File: config.mk
export PLATFORM = asap7
export DESIGN_NAME = dsp_presub_mac_seq
export DESIGN_NICKNAME = d
export VERILOG_FILES = /design/src/rtl/dsp_mac_pkg.sv /design/src/rtl/dsp_25x18_presub.sv /design/src/rtl/dsp_presub_mac_seq.sv
export SDC_FILE = /design/constraint.sdc
export NUM_CORES = 2
export LEC_CHECK = 0
export BUFFER_PORTS_ARGS = -buffer_cell BUFx3_ASAP7_75t_R
export CORE_ASPECT_RATIO = 1.4
export CORE_UTILIZATION = 30
export CORNER = BC
export CTS_CLUSTER_DIAMETER = 20
export DETAILED_ROUTE_END_ITERATION = 12
export RECOVER_POWER = 50
export SLEW_MARGIN = 20
export SYNTH_ARGS = -nofsm -noshare
export SYNTH_HDL_FRONTEND = slang
export SYNTH_SLANG_ARGS = --single-unit
File: constraint.sdc
# times in ps, capacitances in fF
create_clock -name clk -period 820 [get_ports clk]
set_clock_uncertainty 15 [all_clocks]
set_input_delay 164 -clock clk [delete_from_list [all_inputs] [get_ports clk]]
set_output_delay 164 -clock clk [all_outputs]
set_load 1 [all_outputs]
File: src/rtl/dsp_mac_pkg.sv
// Shared widths, pipeline latency and FSM state type for the pre-subtract
// dot-product sequencer and its DSP slice.
package dsp_mac_pkg;
  localparam int A_W       = 25;
  localparam int D_W       = 30;
  localparam int B_W       = 18;
  localparam int P_W       = 48;
  localparam int M_W       = A_W + B_W;
  localparam int DSP_M_LAT = 4;

  typedef enum logic [1:0] {
    IDLE  = 2'd0,
    ISSUE = 2'd1,
    DRAIN = 2'd2,
    HOLD  = 2'd3
  } mac_state_t;
endpackage

File: src/rtl/dsp_25x18_presub.sv
// DSP slice: registered (a - d) pre-subtract, 25x18 multiply, and an
// accumulator p = m + pci with an optional pci input register.
module dsp_25x18_presub
  import dsp_mac_pkg::*;
#(
  parameter bit USE_PCI_REG = 1'b0
) (
  input  logic                  clk,
  input  logic                  rst,
  input  logic signed [A_W-1:0] a,
  input  logic signed [D_W-1:0] d,
  input  logic signed [B_W-1:0] b,
  input  logic signed [P_W-1:0] pci,
  output logic signed [P_W-1:0] p
);

  logic signed [A_W-1:0] a_r;
  logic signed [D_W-1:0] d_r;
  logic signed [B_W-1:0] b_r;
  logic signed [A_W-1:0] ad_r;
  logic signed [B_W-1:0] b2_r;
  logic signed [M_W-1:0] m_r;
  logic signed [P_W-1:0] p_r;
  logic signed [P_W-1:0] pci_s;
  logic signed [D_W-1:0] diff_s;

  // The difference wraps to 25 bits, exactly as the hard pre-adder does.
  assign diff_s = D_W'(a_r) - d_r;

  generate
    if (USE_PCI_REG) begin : g_pci_reg
      logic signed [P_W-1:0] pci_r;
      // Optional pci capture register.
      always_ff @(posedge clk) begin
        if (rst) begin
          pci_r <= {P_W{1'b0}};
        end else begin
          pci_r <= pci;
        end
      end
      assign pci_s = pci_r;
    end else begin : g_pci_comb
      assign pci_s = pci;
    end
  endgenerate

  // Input, pre-subtract, multiply and accumulate pipeline stages.
  always_ff @(posedge clk) begin
    if (rst) begin
      a_r  <= {A_W{1'b0}};
      d_r  <= {D_W{1'b0}};
      b_r  <= {B_W{1'b0}};
      ad_r <= {A_W{1'b0}};
      b2_r <= {B_W{1'b0}};
      m_r  <= {M_W{1'b0}};
      p_r  <= {P_W{1'b0}};
    end else begin
      a_r  <= a;
      d_r  <= d;
      b_r  <= b;
      ad_r <= A_W'(diff_s);
      b2_r <= b_r;
      m_r  <= ad_r * b2_r;
      p_r  <= P_W'(m_r) + pci_s;
    end
  end

  assign p = p_r;

endmodule

File: src/rtl/dsp_presub_mac_seq.sv
// Dot-product sequencer: streams len operand triples from a 1-cycle-latency
// memory into one pre-subtract DSP and returns the accumulated sum via valid/ready.
module dsp_presub_mac_seq
  import dsp_mac_pkg::*;
#(
  parameter int MAX_LEN = 256,
  parameter int ADDR_W  = $clog2(MAX_LEN)
) (
  input  logic                  clk,
  input  logic                  rst,
  input  logic                  start,
  input  logic [ADDR_W:0]       len,
  output logic                  busy,
  output logic                  err_len,
  output logic                  rd_en,
  output logic [ADDR_W-1:0]     rd_addr,
  input  logic signed [A_W-1:0] rd_a,
  input  logic signed [D_W-1:0] rd_d,
  input  logic signed [B_W-1:0] rd_b,
  output logic                  res_valid,
  input  logic                  res_ready,
  output logic signed [P_W-1:0] res_data
);

  localparam logic [ADDR_W:0] LEN_MAX  = (ADDR_W+1)'(MAX_LEN);
  localparam logic [ADDR_W:0] LEN_ONE  = (ADDR_W+1)'(1);
  localparam logic [ADDR_W:0] LEN_ZERO = (ADDR_W+1)'(0);

  mac_state_t            state_r;
  mac_state_t            state_s;
  logic [ADDR_W:0]       len_r;
  logic                  rd_en_r;
  logic [ADDR_W-1:0]     rd_addr_r;
  logic                  busy_r;
  logic                  err_len_r;
  logic                  res_valid_r;
  logic signed [P_W-1:0] res_data_r;
  logic [DSP_M_LAT-1:0]  vld_sr_r;
  logic [DSP_M_LAT-1:0]  first_sr_r;
  logic [DSP_M_LAT:0]    last_sr_r;
  logic signed [P_W-1:0] p_s;
  logic signed [P_W-1:0] pci_s;
  logic                  len_ok_s;
  logic                  last_issue_s;

  assign len_ok_s     = (len != LEN_ZERO) && (len <= LEN_MAX);
  assign last_issue_s = ({1'b0, rd_addr_r} == (len_r - LEN_ONE));

  // A valid first-element tag restarts the accumulation; otherwise feed p back.
  assign pci_s = (vld_sr_r[DSP_M_LAT-1] && first_sr_r[DSP_M_LAT-1]) ? {P_W{1'b0}} : p_s;

  dsp_25x18_presub #(
    .USE_PCI_REG (1'b0)
  ) u_dsp (
    .clk (clk),
    .rst (rst),
    .a   (rd_a),
    .d   (rd_d),
    .b   (rd_b),
    .pci (pci_s),
    .p   (p_s)
  );

  // Next-state selection.
  always_comb begin
    state_s = state_r;
    case (state_r)
      IDLE: begin
        if (start && len_ok_s) begin
          state_s = ISSUE;
        end else begin
          state_s = IDLE;
        end
      end
      ISSUE: begin
        if (last_issue_s) begin
          state_s = DRAIN;
        end else begin
          state_s = ISSUE;
        end
      end
      DRAIN: begin
        if (last_sr_r[DSP_M_LAT]) begin
          state_s = HOLD;
        end else begin
          state_s = DRAIN;
        end
      end
      HOLD: begin
        if (res_ready) begin
          state_s = IDLE;
        end else begin
          state_s = HOLD;
        end
      end
      default: state_s = IDLE;
    endcase
  end

  // State register and registered control/result outputs.
  always_ff @(posedge clk) begin
    if (rst) begin
      state_r     <= IDLE;
      len_r       <= LEN_ZERO;
      rd_en_r     <= 1'b0;
      rd_addr_r   <= {ADDR_W{1'b0}};
      busy_r      <= 1'b0;
      err_len_r   <= 1'b0;
      res_valid_r <= 1'b0;
      res_data_r  <= {P_W{1'b0}};
    end else begin
      state_r     <= state_s;
      busy_r      <= (state_s != IDLE);
      rd_en_r     <= (state_s == ISSUE);
      res_valid_r <= (state_s == HOLD);
      err_len_r   <= (state_r == IDLE) && start && !len_ok_s;
      if ((state_r == IDLE) && (state_s == ISSUE)) begin
        len_r <= len;
      end
      if ((state_r == ISSUE) && (state_s == ISSUE)) begin
        rd_addr_r <= rd_addr_r + {{(ADDR_W-1){1'b0}}, 1'b1};
      end else begin
        rd_addr_r <= {ADDR_W{1'b0}};
      end
      if ((state_r == DRAIN) && last_sr_r[DSP_M_LAT]) begin
        res_data_r <= p_s;
      end
    end
  end

  // Tags ride alongside the DSP pipeline; last gets one extra stage to mark p.
  always_ff @(posedge clk) begin
    if (rst) begin
      vld_sr_r   <= {DSP_M_LAT{1'b0}};
      first_sr_r <= {DSP_M_LAT{1'b0}};
      last_sr_r  <= {(DSP_M_LAT+1){1'b0}};
    end else begin
      vld_sr_r   <= {vld_sr_r[DSP_M_LAT-2:0], rd_en_r};
      first_sr_r <= {first_sr_r[DSP_M_LAT-2:0], rd_en_r && (rd_addr_r == {ADDR_W{1'b0}})};
      last_sr_r  <= {last_sr_r[DSP_M_LAT-1:0], rd_en_r && last_issue_s};
    end
  end

  assign busy      = busy_r;
  assign err_len   = err_len_r;
  assign rd_en     = rd_en_r;
  assign rd_addr   = rd_addr_r;
  assign res_valid = res_valid_r;
  assign res_data  = res_data_r;

endmodule

## Yosys cells after proc, flatten, opt, wreduce, memory -nomap -nowiden

Index checks and enable logic that the tools add are counted.
W data, S select, Z words.

- Word-level logic and storage cells: 53
- Output and inout port bits: 60
- Input port bits: 86
- Register bits: 286

- Bitwise gates (word level): 1
- Add/subtract/negate cells: 4
- Reduce and logical (&&, ||, !) cells: 16
- Magnitude comparators: 1
- Equality and inequality tests: 6
- Mux-type cells: 6
- Multipliers: 1

Operator list:

| kind | count |
|---|---|
| $add A43 B48 Y48 | 1 |
| $mux W48 | 1 |
| $mul A25 B18 Y43 | 1 |
| $sub A25 B25 Y25 | 1 |
| $logic_and A1 B1 Y1 | 10 |
| $eq A8 B9 Y1 | 1 |
| $le A9 B9 Y1 const B | 1 |
| $reduce_bool A9 Y1 | 1 |
| $sub A9 B1 Y9 const B | 1 |
| $add A8 B1 Y8 const B | 1 |
| $logic_not A8 Y1 | 1 |
| $pmux W2 S4 | 1 |
| $eq A2 B2 Y1 const B | 3 |
| $eq A2 B1 Y1 const B | 2 |
| $mux W2 | 2 |
| $logic_not A2 Y1 | 1 |
| $mux W1 | 2 |
| $reduce_bool A2 Y1 | 1 |
| $reduce_or A2 Y1 | 1 |
| $logic_not A1 Y1 | 1 |
| $not A1 Y1 | 1 |

## Longest topological paths before layout

- Depth in word-level cells: 9
- Depth in mapped cells: 33
- Mapped depth without buffers: 33

## Hierarchy

Synthesis repeated with hierarchy kept, for this count alone.

- Cells, all modules: 3664
- Area total of the unflattened synthesis: 426.494 µm²

Modules (own cells, without submodules):

| module | times used | area each (µm²) | cells each | seq. area each (µm²) |
|---|---|---|---|---|
| dsp_25x18_presub | 1 | 370.157 | 3231 | 58.903 |
| dsp_presub_mac_seq | 1 | 56.337 | 433 | 24.494 |

## Least setup slack after synthesis

No wires, ideal clock.

- Kind: flip-flop to flip-flop
- From: register first_sr_r[3]
- To: register u_dsp.p_r[40], in the netlist u_dsp.p[40]
- Path slack: 76.9 ps
- Buffers on the path: 7
- Stages on the path, launching flop included: 33
- Data arrival time: 713.1 ps
- Library setup time: 15.0 ps
- Required time: 790.0 ps
- Period minus slack after synthesis: 743.1 ps
- Path through: DFFHQNx1 -> NOR2x1 -> BUFx3 -> BUFx2 -> BUFx3 -> BUFx2 -> BUFx2 -> BUFx2 -> OR2x2 -> FAx1 -> INVx1 -> OR2x2 -> MAJx2 -> OA21x2 -> BUFx2 -> OR2x2 -> MAJx2 -> OA21x2 -> MAJx2 -> MAJx2 -> FAx1 -> FAx1 -> AND2x2 -> OR3x1 -> AOI21x1 -> AO211x2 -> OA21x2 -> AO31x2 -> AO221x1 -> AO21x1 -> AO221x1 -> XOR2x2 -> AND2x2

- Longest elaborated chain between the ends: 3

RTL lines:

| element | RTL line | RTL |
|---|---|---|
| from (decl) | dsp_presub_mac_seq.sv:39 | `logic [DSP_M_LAT-1:0] first_sr_r;` |
| from (signal assigned) | dsp_presub_mac_seq.sv:135 | `first_sr_r <= {DSP_M_LAT{1'b0}};` |
| from (signal assigned) | dsp_presub_mac_seq.sv:139 | `first_sr_r <= {first_sr_r[DSP_M_LAT-2:0], rd_en_r && (rd_addr_r == {ADDR_W{1'b0}})};` |
| $logic_and A1 B1 Y1 | dsp_presub_mac_seq.sv:50 | `assign pci_s = (vld_sr_r[DSP_M_LAT-1] && first_sr_r[DSP_M_LAT-1]) ? {P_W{1'b0}} : p_s;` |
| $mux W48 | dsp_presub_mac_seq.sv:50 |  |
| $add A43 B48 Y48 | dsp_25x18_presub.sv:64 | `p_r <= P_W'(m_r) + pci_s;` |
| to (signal assigned) | dsp_25x18_presub.sv:56 | `p_r <= {P_W{1'b0}};` |
| to (signal assigned) | dsp_25x18_presub.sv:64 |  |
| to (decl) | dsp_25x18_presub.sv:23 | `logic signed [P_W-1:0] p_r;` |

No other way between the ends.
A chain may end at the register's enable or synchronous reset.

## Worst setup path in the final report

- From: register u_dsp.b2_r[5]
- To: register u_dsp.m_r[39]

- Longest elaborated chain between the ends: 1

RTL lines:

| element | RTL line | RTL |
|---|---|---|
| from (decl) | dsp_25x18_presub.sv:21 | `logic signed [B_W-1:0] b2_r;` |
| from (signal assigned) | dsp_25x18_presub.sv:54 | `b2_r <= {B_W{1'b0}};` |
| from (signal assigned) | dsp_25x18_presub.sv:62 | `b2_r <= b_r;` |
| $mul A25 B18 Y43 | dsp_25x18_presub.sv:63 | `m_r <= ad_r * b2_r;` |
| to (signal assigned) | dsp_25x18_presub.sv:55 | `m_r <= {M_W{1'b0}};` |
| to (signal assigned) | dsp_25x18_presub.sv:63 |  |
| to (decl) | dsp_25x18_presub.sv:22 | `logic signed [M_W-1:0] m_r;` |

No other way between the ends.

==> flow_summary.json <==
{
  "timing.final.crit_period_ps": 734.6,
  "report.final.hold_viol_count": 0,
  "powerDensity_nw_per_um2": 6272,
  "share_of_cells_above_drive_strength_1_pct": 32.42,
  "run_status": "finished clean",
  "post_layout_nets": 4131,
  "final_common_cell": "INVx1",
  "setup_viol": 0,
  "timing.reg2reg.worst_path_depth": 25,
  "netlist_instances": 3591,
  "detailedRoute.firstPassIterationCount": 4,
  "total_number_of_vias": 25100,
  "synthXorXnorAreaFrac_pct": 11.35,
  "timing_max_transition_violations_final": 0,
  "post_synth.cell_area_avg_um2": 0.1173,
  "grt_setup_unrepaired": "no",
  "floorplan.rows": 163,
  "worstReg2RegStart": "u_dsp.b2_r[5]$_SDFF_PP0_",
  "avgRoutedWirePerCell_um": 1.863,
  "wl_m2_um": 2855,
  "number_of_clock_sinks": 286,
  "placeableCoreArea_um2": 1390,
  "final_cell_mix": "787 x INVx1, 507 x NOR2x1, 420 x FAx1",
  "power.ir.vdd_worst_uv": 2695,
  "worst_setup_path_end_kind": "flop",
  "synth_simple_gate_area_share_pct": 25.16,
  "worst_hold_path.endpoint": "u_dsp.b2_r[0]$_SDFF_PP0_",
  "route.antenna.remaining_nets": 0,
  "synth_comb_area_leader": "simple AND/OR/NAND/NOR gates",
  "cts_tree": "built",
  "wl_m4_um": 378,
  "fillers": 6487,
  "max_freq_mhz": 1361,
  "placement.io_buffers": 140,
  "synth.yosys.seq_area_share_pct": 19.80,
  "drcViolationCount": 0,
  "drt_wl_total_um": 7536,
  "routabilityCongestion": 0.5646,
  "hold_path_startpoint": "u_dsp.b_r[0]$_SDFF_PP0_",
  "clockRootBuffer": "BUFx16f",
  "grt_overflow_total": 0,
  "dr.first_iter.drc_count": 518,
  "compound_gate_portion_of_the_synthesized_area_pct": 8.977,
  "cts-htree-levels": 1,
  "hold_depth": 1,
  "synthesis.yosys.warnings": 1,
  "vias_per_cell": 6.205,
  "clk_path_buf_depth": 3,
  "crit_type": "reg -> reg",
  "pre_cts_slack_ps": 87.35,
  "synth_largest_type_area_fraction_pct": 20.36,
  "setup_tns_ps": 0,
  "timing_worst_slew_pin_value_ps": 212.6,
  "hpwl_um": 6420,
  "timing.max_cap.violations": 0,
  "cts_setup_buffers": 0,
  "netlist_area_before_placement_um2": 421.1,
  "insertedDiodeCount": 0,
  "regToRegEndpoint": "u_dsp.m_r[39]$_SDFF_PP0_",
  "synth_cell_type_count": 46,
  "areaGrowthSynthToFinish_pct": 6.173,
  "postSynthNetCount": 4097,
  "synthArstFlopShare_pct": 0,
  "post_synth_main_area_contributors": "FAx1 20%, DFFHQNx1 20%, NOR2x1 11%",
  "m3RoutedLength_um": 4152,
  "synth_fa_ha_area_share_pct": 23.32,
  "cts_hold_buf": 0,
  "final_worst_path_setup_slack_ps": 85.42,
  "cp_max_fo": 15,
  "cts-buffers-inserted": 18,
  "start_util_pct": 30.29,
  "clock_latency_of_the_later_clocked_register_in_the_worst_skew_pair_ps": 68,
  "yosys_register_bits": 286,
  "ctsResizeCount": 0,
  "dieArea_um2": 1560,
  "maximum_number_of_pins_on_one_net_before_global_route_repair": 70,
  "maxSlewHeadroom_pct": 33.58,
  "final_period_util_pct": 89.58,
  "grt_pass1_wl_um": 12490,
  "ff2ff_setup_slack_ps": 85,
  "synth-main-ff-cell": "DFFHQNx1",
  "fp.dieH_um": 46.33,
  "io_pins": 146,
  "leakage_dissipation_nw": 324.3,
  "critPathRequiredTime_ps": 862,
  "synth_top_area_cell": "FAx1",
  "grt_util_overall_pct": 5.966,
  "clkSlewWorstSetupHoldPaths_ps": 15,
  "cp-start-kind": "flop",
  "first_global_vias": 25180,
  "arrival_ps": 777,
  "min-delay-path-class": "reg -> reg",
  "die_width_um": 33.67
}
[flip-flops by register name, summed over array words and instances (netlist names)]
name	cells
u_dsp.m_r	43
u_dsp.ad_r	25
busy	1
rd_addr	8
u_dsp.b2_r	18
first_sr_r	4
u_dsp.d_r	25
vld_sr_r	4
u_dsp.a_r	25
res_data	48
last_sr_r	5
u_dsp.b_r	18
len_r	9
res_valid	1
rd_en	1
err_len	1
u_dsp.p	48
state_r	2
[critical path, cell delays in order, from the launching register on]
cell and delay [ps]:
DFFHQNx1 83, BUFx6f 31, XNOR2x2 29, OR2x2 26, INVx1 22, NOR2x1 13, OA21x2 18, OR2x2 19
INVx1 34, FAx1 50, INVx1 15, FAx1 33, INVx1 15, FAx1 30, INVx1 14, FAx1 59
XOR2x2 40, NAND2x1 9, OA21x2 20, MAJx2 20, MAJx2 21, MAJx2 20, AO21x1 15, OA211x2 27
XNOR2x1 16, AND2x4 14
[cell usage after synthesis, types with 32 or more instances]
cell type,count
NOR2x1,508
OA21x2,53
XNOR2x2,161
OR2x2,134
OAI21x1,32
BUFx2,170
FAx1,420
AND2x2,280
AO21x1,96
OR3x1,53
OA211x2,74
MAJx2,95
AND3x1,44
NAND2x1,109
INVx1,787
XOR2x2,126
DFFHQNx1,286
[final cells by class]
class | count | area (um2) | share of cell area (%)
multi-input cells | 2335 | 289.9 | 64.84
repair buffers | 196 | 17.03 | 3.809
clock inverters | 6 | 1.327 | 0.2967
flip-flops and latches | 286 | 83.40 | 18.65
inverters | 788 | 34.50 | 7.715
clock buffers | 26 | 9.054 | 2.025
well taps | 408 | 11.90 | 2.661
[how the worst max path moves through the flow]
stage / from / endpoint / slack, ps / cells past startpoint
2_1_floorplan: first_sr_r[3]$_SDFF_PP0_ / u_dsp.p[40]$_SDFF_PP0_ / 77 / 32
3_3_place_gp: u_dsp.b2_r[0]$_SDFF_PP0_ / u_dsp.m_r[39]$_SDFF_PP0_ / 92 / 21
3_5_place_dp: u_dsp.b2_r[5]$_SDFF_PP0_ / u_dsp.m_r[41]$_SDFF_PP0_ / 87 / 23
4_1_cts: u_dsp.b2_r[0]$_SDFF_PP0_ / u_dsp.m_r[39]$_SDFF_PP0_ / 87 / 21
5_1_grt: u_dsp.b2_r[5]$_SDFF_PP0_ / u_dsp.m_r[40]$_SDFF_PP0_ / 53 / 22
6_report: u_dsp.b2_r[5]$_SDFF_PP0_ / u_dsp.m_r[39]$_SDFF_PP0_ / 85 / 25
[cell families (layout without fill, tap and decap cells)]
kind of cell / after synthesis / count (layout)
buffers and inverters: 970 / 1016
flip-flops: 286 / 286
XOR/XNOR: 297 / 297
AND/OR/NAND/NOR: 1188 / 1188
AO/OA/AOI/OAI: 335 / 335
adder cells (fa/ha/maj): 515 / 515
[power by group]
part / switching [mW] / internal (mW) / total, mW
combinational: 0.727 / 0.755 / 1.48
sequential: 0.135 / 0.649 / 0.784
clock: 0.205 / 0.332 / 0.538
[metal layers]
| layer | up-vias | track usage, % | part of all wire [%] |
|---|---|---|---|
| M7 | - | 0 | 0 |
| M6 | 0 | 0 | 0 |
| M5 | 0 | 0.8953 | 2.0 |
| M4 | 104 | 0.8733 | 5.0 |
| M3 | 830 | 13.76 | 55 |
| M2 | 14350 | 13.04 | 38 |
| M1 | 9816 | - | - |
[metrics by stage]
step                instances  power [mW]  hold slack, ps  area [um2]  utilization [%]
floorplan                3591       2.170           17.84       421.1                -
global placement         4011       2.283           17.86       437.1            31.44
detailed placement       4013       2.293           18.02       437.7            31.48
CTS                      4045       2.827           15.29       448.1            32.23
global route             4045       2.914           15.93       447.1            32.16
finish                   4045       2.804           15.20       447.1            32.16
Note: power is estimated with default switching activity, not from simulation.
